**config.mk**
```make
export PLATFORM = asap7
export DESIGN_NAME = ascon_permutation_seq
export DESIGN_NICKNAME = d
export VERILOG_FILES = /design/src/rtl/ascon_pkg.sv /design/src/rtl/ascon_round.sv /design/src/rtl/linear_diffusion_layer.sv /design/src/rtl/ascon_permutation_seq.sv
export SDC_FILE = /design/constraint.sdc
export NUM_CORES = 2
export LEC_CHECK = 0
export BUFFER_PORTS_ARGS = -buffer_cell BUFx2_ASAP7_75t_R
export CORE_AREA = 1 1 34.1 34.3
export CORNER = TC
export DETAILED_ROUTE_END_ITERATION = 16
export DIE_AREA = 0 0 35.1 35.3
export GPL_ROUTABILITY_DRIVEN = 1
export PLACE_DENSITY = 0.77
export SETUP_SLACK_MARGIN = 5.0
export SKIP_CTS_REPAIR_TIMING = 1
export SLEW_MARGIN = 20
export SYNTH_ARGS = -nofsm -noshare
export SYNTH_HDL_FRONTEND = slang
export SYNTH_SLANG_ARGS = --single-unit
```
**constraint.sdc**
```tcl
# times in ps, capacitances in fF
create_clock -name clk_i -period 370 [get_ports clk_i]
set_clock_uncertainty 5 [all_clocks]
set_input_delay 18.5 -clock clk_i [delete_from_list [all_inputs] [get_ports clk_i]]
set_output_delay 18.5 -clock clk_i [all_outputs]
set_load 1 [all_outputs]
```
**src/rtl/ascon_pkg.sv**
```systemverilog
// Shared Ascon types, round-constant schedule and sequencer FSM encoding.
package ascon_pkg;

    localparam int unsigned ASCON_WORD_W     = 64;
    localparam int unsigned ASCON_NUM_WORDS  = 5;
    localparam int unsigned ASCON_MAX_ROUNDS = 16;
    localparam int unsigned ASCON_RC_W       = 8;
    localparam int unsigned ASCON_IDX_W      = 4;
    localparam int unsigned ASCON_RND_W      = 5;

    typedef logic [ASCON_WORD_W-1:0] ascon_word_t;
    typedef ascon_word_t [ASCON_NUM_WORDS-1:0] ascon_state_t;
    typedef logic [ASCON_RC_W-1:0] ascon_rc_t;

    // Index i holds the constant for round i of the full 16-round schedule.
    localparam ascon_rc_t ASCON_RC [ASCON_MAX_ROUNDS] = '{
        8'h3c, 8'h2d, 8'h1e, 8'h0f, 8'hf0, 8'he1, 8'hd2, 8'hc3,
        8'hb4, 8'ha5, 8'h96, 8'h87, 8'h78, 8'h69, 8'h5a, 8'h4b
    };

    typedef enum logic [1:0] {
        IDLE = 2'd0,
        RUN  = 2'd1,
        DONE = 2'd2
    } ascon_perm_fsm_e;

    function automatic ascon_word_t ror(input ascon_word_t x, input int unsigned n);
        return (x >> n) | (x << (ASCON_WORD_W - n));
    endfunction

endpackage

```
**src/rtl/ascon_round.sv**
```systemverilog
// One combinational Ascon round: constant addition, bit-sliced S-box, diffusion.
module ascon_round
    import ascon_pkg::*;
(
    input  ascon_state_t state,
    input  ascon_rc_t    rc,
    output ascon_state_t result
);

    ascon_state_t sbox_out;

    // Bit-sliced 5-bit S-box applied to all 64 columns at once.
    always_comb begin
        ascon_word_t x0, x1, x2, x3, x4;
        ascon_word_t t0, t1, t2, t3, t4;
        x0 = state[0];
        x1 = state[1];
        x2 = state[2] ^ ascon_word_t'(rc);
        x3 = state[3];
        x4 = state[4];

        x0 = x0 ^ x4;
        x4 = x4 ^ x3;
        x2 = x2 ^ x1;
        t0 = ~x0 & x1;
        t1 = ~x1 & x2;
        t2 = ~x2 & x3;
        t3 = ~x3 & x4;
        t4 = ~x4 & x0;
        x0 = x0 ^ t1;
        x1 = x1 ^ t2;
        x2 = x2 ^ t3;
        x3 = x3 ^ t4;
        x4 = x4 ^ t0;
        x1 = x1 ^ x0;
        x0 = x0 ^ x4;
        x3 = x3 ^ x2;
        x2 = ~x2;

        sbox_out = '{x4, x3, x2, x1, x0};
    end

    linear_diffusion_layer u_ldl (
        .state  (sbox_out),
        .result (result)
    );

endmodule

```
**src/rtl/linear_diffusion_layer.sv**
```systemverilog
// Ascon linear diffusion: each word XORed with two rotations of itself.
module linear_diffusion_layer
    import ascon_pkg::*;
(
    input  ascon_state_t state,
    output ascon_state_t result
);

    assign result[0] = state[0] ^ ror(state[0], 19) ^ ror(state[0], 28);
    assign result[1] = state[1] ^ ror(state[1], 61) ^ ror(state[1], 39);
    assign result[2] = state[2] ^ ror(state[2],  1) ^ ror(state[2],  6);
    assign result[3] = state[3] ^ ror(state[3], 10) ^ ror(state[3], 17);
    assign result[4] = state[4] ^ ror(state[4],  7) ^ ror(state[4], 41);

endmodule

```
**src/rtl/ascon_permutation_seq.sv**
```systemverilog
// Iterative Ascon-p[rnd] sequencer: one round per clock between two valid/ready handshakes.
module ascon_permutation_seq
    import ascon_pkg::*;
(
    input  logic                   clk_i,
    input  logic                   rst_ni,
    input  logic                   valid_i,
    output logic                   ready_o,
    input  ascon_state_t           state_i,
    input  logic [ASCON_RND_W-1:0] rounds_i,
    output logic                   valid_o,
    input  logic                   ready_i,
    output ascon_state_t           state_o,
    output logic                   busy_o
);

    localparam logic [ASCON_IDX_W-1:0] IDX_LAST = ASCON_IDX_W'(ASCON_MAX_ROUNDS - 1);
    localparam logic [ASCON_RND_W-1:0] RND_MAX  = ASCON_RND_W'(ASCON_MAX_ROUNDS);

    ascon_perm_fsm_e        fsm_q, fsm_d;
    ascon_state_t           state_q, state_d, round_state;
    logic [ASCON_IDX_W-1:0] idx_q, idx_d;
    logic [ASCON_RND_W-1:0] rnd_q, rnd_d, rnd_sat;

    assign rnd_sat = (rounds_i > RND_MAX) ? RND_MAX : rounds_i;

    ascon_round u_round (
        .state  (state_q),
        .rc     (ASCON_RC[idx_q]),
        .result (round_state)
    );

    always_ff @(posedge clk_i or negedge rst_ni) begin
        if (!rst_ni) begin
            fsm_q   <= IDLE;
            state_q <= '0;
            idx_q   <= '0;
            rnd_q   <= '0;
        end else begin
            fsm_q   <= fsm_d;
            state_q <= state_d;
            idx_q   <= idx_d;
            rnd_q   <= rnd_d;
        end
    end

    // Index starts at 16-r so the last round always lands on index 15.
    always_comb begin
        fsm_d   = fsm_q;
        state_d = state_q;
        idx_d   = idx_q;
        rnd_d   = rnd_q;
        unique case (fsm_q)
            IDLE: begin
                if (valid_i) begin
                    state_d = state_i;
                    rnd_d   = rnd_sat;
                    idx_d   = ASCON_IDX_W'(RND_MAX - rnd_sat);
                    fsm_d   = (rnd_sat == '0) ? DONE : RUN;
                end
            end
            RUN: begin
                state_d = round_state;
                if (idx_q == IDX_LAST) begin
                    fsm_d = DONE;
                end else begin
                    idx_d = idx_q + ASCON_IDX_W'(1);
                end
            end
            DONE: begin
                if (ready_i) begin
                    fsm_d = IDLE;
                end
            end
            default: fsm_d = IDLE;
        endcase
    end

    assign ready_o = (fsm_q == IDLE);
    assign valid_o = (fsm_q == DONE);
    assign busy_o  = (fsm_q != IDLE);
    assign state_o = state_q;

    a_run_has_rounds: assert property (@(posedge clk_i) disable iff (!rst_ni)
        (fsm_q == RUN) |-> (rnd_q != '0));

endmodule
```
==> summary.txt <==
Yosys
  • Post-Syn Area per Cell: 0.140 µm²
  • Sequential area share after synthesis: 0.253
  • Post-Syn Area: 488 µm²
  • Netlist cell types: 31
  • Ys Warns: 1
  • Synth Instances: 3485
  • Register bit total from synthesis: 326

Layout
  • Util after Layout: 0.574
  • Fill cells: 5157
  • Layout Nets: 5609
  • Layout Cells excl Fill: 5603
  • Syn-to-layout area delta: 29.0%
  • # diodes: 0
  • Layout cell share with drive strength beyond 1: 0.650

Route
  • DRT Pass-1 Iters: 4
  • Routed WL: 20000 µm
  • Via density: 7.97
  • Antenna Nets Post-Route: 0
  • Vias: 44700
  • Iteration-0 DRC Markers: 1148
  • WL/cell: 3.57 µm
  • Drt drc: 0

Worst setup path
  • Crit path max fanout: 123
  • Setup crit end kind: flip-flop
  • Kind of critical path: reg2reg
  • Worst Path Arrival: 434 ps
  • Crit path launch type: flip-flop
  • Critical Path RT: 444 ps

Floorplan
  • FP Rows: 123
  • Die Y: 35.3 µm
  • Starting Density: 0.445
  • Core Footprint: 1100 µm²
  • Die ar.: 1240 µm²
  • Ports: 652
  • Die span in x: 35.1 µm

Clocking
  • CTS Buffer Depth: 3
  • Number of CTS-inserted buffers: 22
  • CTS Sinks: 326
  • H-tree depth reported by CTS: 1
  • Worst-path clk slew: 17 ps
  • Worst skew pair latency: 102 ps
  • CTS tree: done
  • Clk root buf: BUFx8

Global route
  • Vias in the first global route: 32300
  • Global routing usage on M2: 0.361
  • Global-route wire length before repair: 24700 µm
  • Tot GR Track Use: 0.177
  • GRT Max-Usage Layer: M2
  • Grt M4 use: 0.106
  • Grt total ovfl: 0
  • Largest net degree at the start of global routing: 124
  • GR Util M3: 0.329

Placement
  • Post-DP HPWL: 15800 µm
  • GPL Wtd Cong: 0.718
  • IO buf count: 651
  • Inst Count DP: 4630

Timing
  • Final setup violation count: 0
  • Fin crit period: 360 ps
  • Final Hold Viols: 0
  • Final Cycle Share: 0.974
  • Slew margin rel.: 0.231
  • RSZ-0062 raised after global routing: no
  • Fmax: 2780 MHz
  • Total negative setup slack: 0 ps
  • Max-slew violation count: 0
  • Slew @ Worst Pin: 246 ps

Status
  • Run status: finished, final reports clean

Job
  • Maxcap violations: 0

Hold path
  • Hold Crit Class: in2reg
-- metrics by stage --
step           worst slack, ps  hold WS [ps]  cell area [µm²]
6_report                  9.68          1.95              630
2_1_floorplan             51.6         -7.66              503
3_5_place_dp              35.4          36.8              551
3_3_place_gp              38.0          36.5              551
5_1_grt                   9.15        -0.148              630
4_1_cts                   23.8         -72.0              561
-- worst max-delay path, cell delays in order, from the launching register on --
cell and delay [ps]:
DFFASRHQNx1 89, INVx4 19, NAND2x1 29, BUFx24 40
OA222x2 61, BUFx2 20
-- routing by layer --
metal	share of wire	routed length, µm
M2	0.27	5330
M3	0.46	9150
M4	0.21	4110
M5	0.067	1340
M6	0.0016	31
M7	0.0014	27
-- flip-flops by register name (all words and copies together), names as in the netlist --
signal   flops
fsm_q        2
idx_q        4
state_o    320
-- cells in the mapped netlist --
library cell / instances / area (µm²)
AND3x1: 128 / 11.2
NAND2x1: 16 / 1.40
AND2x4: 1 / 0.146
OA211x2: 12 / 1.40
BUFx4: 2 / 0.204
NOR3x1: 2 / 0.321
OAI21x1: 4 / 0.467
OA222x2: 116 / 20.3
TIEHIx1: 1 / 0.0437
BUFx6f: 3 / 0.437
INVx1: 410 / 17.9
NOR2x1: 120 / 10.5
AO221x1: 66 / 9.62
AO32x1: 10 / 1.17
INVx2: 57 / 3.32
OR2x2: 3 / 0.262
AO21x2: 1 / 0.102
AO22x1: 1 / 0.131
OR4x1: 1 / 0.102
BUFx2: 138 / 10.1
BUFx4f: 1 / 0.117
DFFASRHQNx1: 326 / 124
OA21x2: 251 / 25.6
NAND3x1: 1 / 0.160
XNOR2x2: 849 / 136
OR3x1: 18 / 1.57
XNOR2x1: 112 / 19.6
AO21x1: 314 / 27.5
AND2x2: 200 / 17.5
BUFx3: 55 / 4.81
XOR2x2: 266 / 42.7
-- cell type report --
| type | count | area, µm² | area share |
|---|---|---|---|
| Clock buffer | 34 | 8.75 | 0.0139 |
| Tie cell | 326 | 14.3 | 0.0226 |
| Timing Repair Buffer | 1645 | 124 | 0.197 |
| Sequential cell | 326 | 124 | 0.196 |
| Multi-Input combinational cell | 2492 | 328 | 0.521 |
| Inverter | 467 | 21.3 | 0.0338 |
| Tap cell | 308 | 8.98 | 0.0143 |
| Clock inverter | 5 | 0.919 | 0.00146 |
-- layout by cell type (no fill, tap or decap) --
cell type | synthesis | layout
INVx3 | 0 | 1
AND2x4 | 1 | 2
BUFx16f | 0 | 20
BUFx2 | 138 | 1584
XNOR2x2 | 849 | 849
AO221x1 | 66 | 66
XNOR2x1 | 112 | 112
NOR2x1 | 120 | 120
CKINVDCx6p67 | 0 | 1
OAI21x1 | 4 | 4
OR4x1 | 1 | 1
OA21x2 | 251 | 251
XOR2x2 | 266 | 266
OR3x1 | 18 | 18
BUFx8 | 0 | 10
OR2x2 | 3 | 3
AND3x1 | 128 | 128
BUFx10 | 0 | 3
INVx2 | 57 | 57
DFFASRHQNx1 | 326 | 326
BUFx6f | 3 | 20
OA211x2 | 12 | 12
NAND3x1 | 1 | 1
NOR3x1 | 2 | 2
OA222x2 | 116 | 116
AO22x1 | 1 | 1
TIEHIx1 | 1 | 326
AO21x1 | 314 | 313
NAND2x1 | 16 | 16
INVx1 | 410 | 409
BUFx24 | 0 | 6
AO21x2 | 1 | 2
INVx4 | 0 | 3
CKINVDCx5p33 | 0 | 1
AND2x2 | 200 | 199
AO32x1 | 10 | 10
BUFx3 | 55 | 36
-- worst paths after layout --
check / from / slack [ps] / endpoint / cells after the start
worst min register to register: state_o[128] / 88 / state_o[128] / 2
min in group asynchronous: rst_ni / 7 / state_o[4] / 6
worst max-delay path: fsm_q[0] / 10 / state_o[86] / 5
worst min-delay path: state_i[207] / 2 / state_o[207] / 7
worst max register to register: fsm_q[0] / 10 / state_o[86] / 5
max in group asynchronous: rst_ni / 217 / state_o[300] / 7
-- logic make-up after synthesis --
kind of cell	Yosys count	share of synthesized area
AOI/OAI and AO/OA	775	0.177
other	1	0.0000896
buffers and inverters	666	0.0755
DFF	326	0.253
and+or+nand+nor	490	0.0884
xor gates and xnor gates	1227	0.406
Power is left out: the tool's default activity adds up to more than one toggle a clock period on the data nets, which glitch-free logic cannot reach.
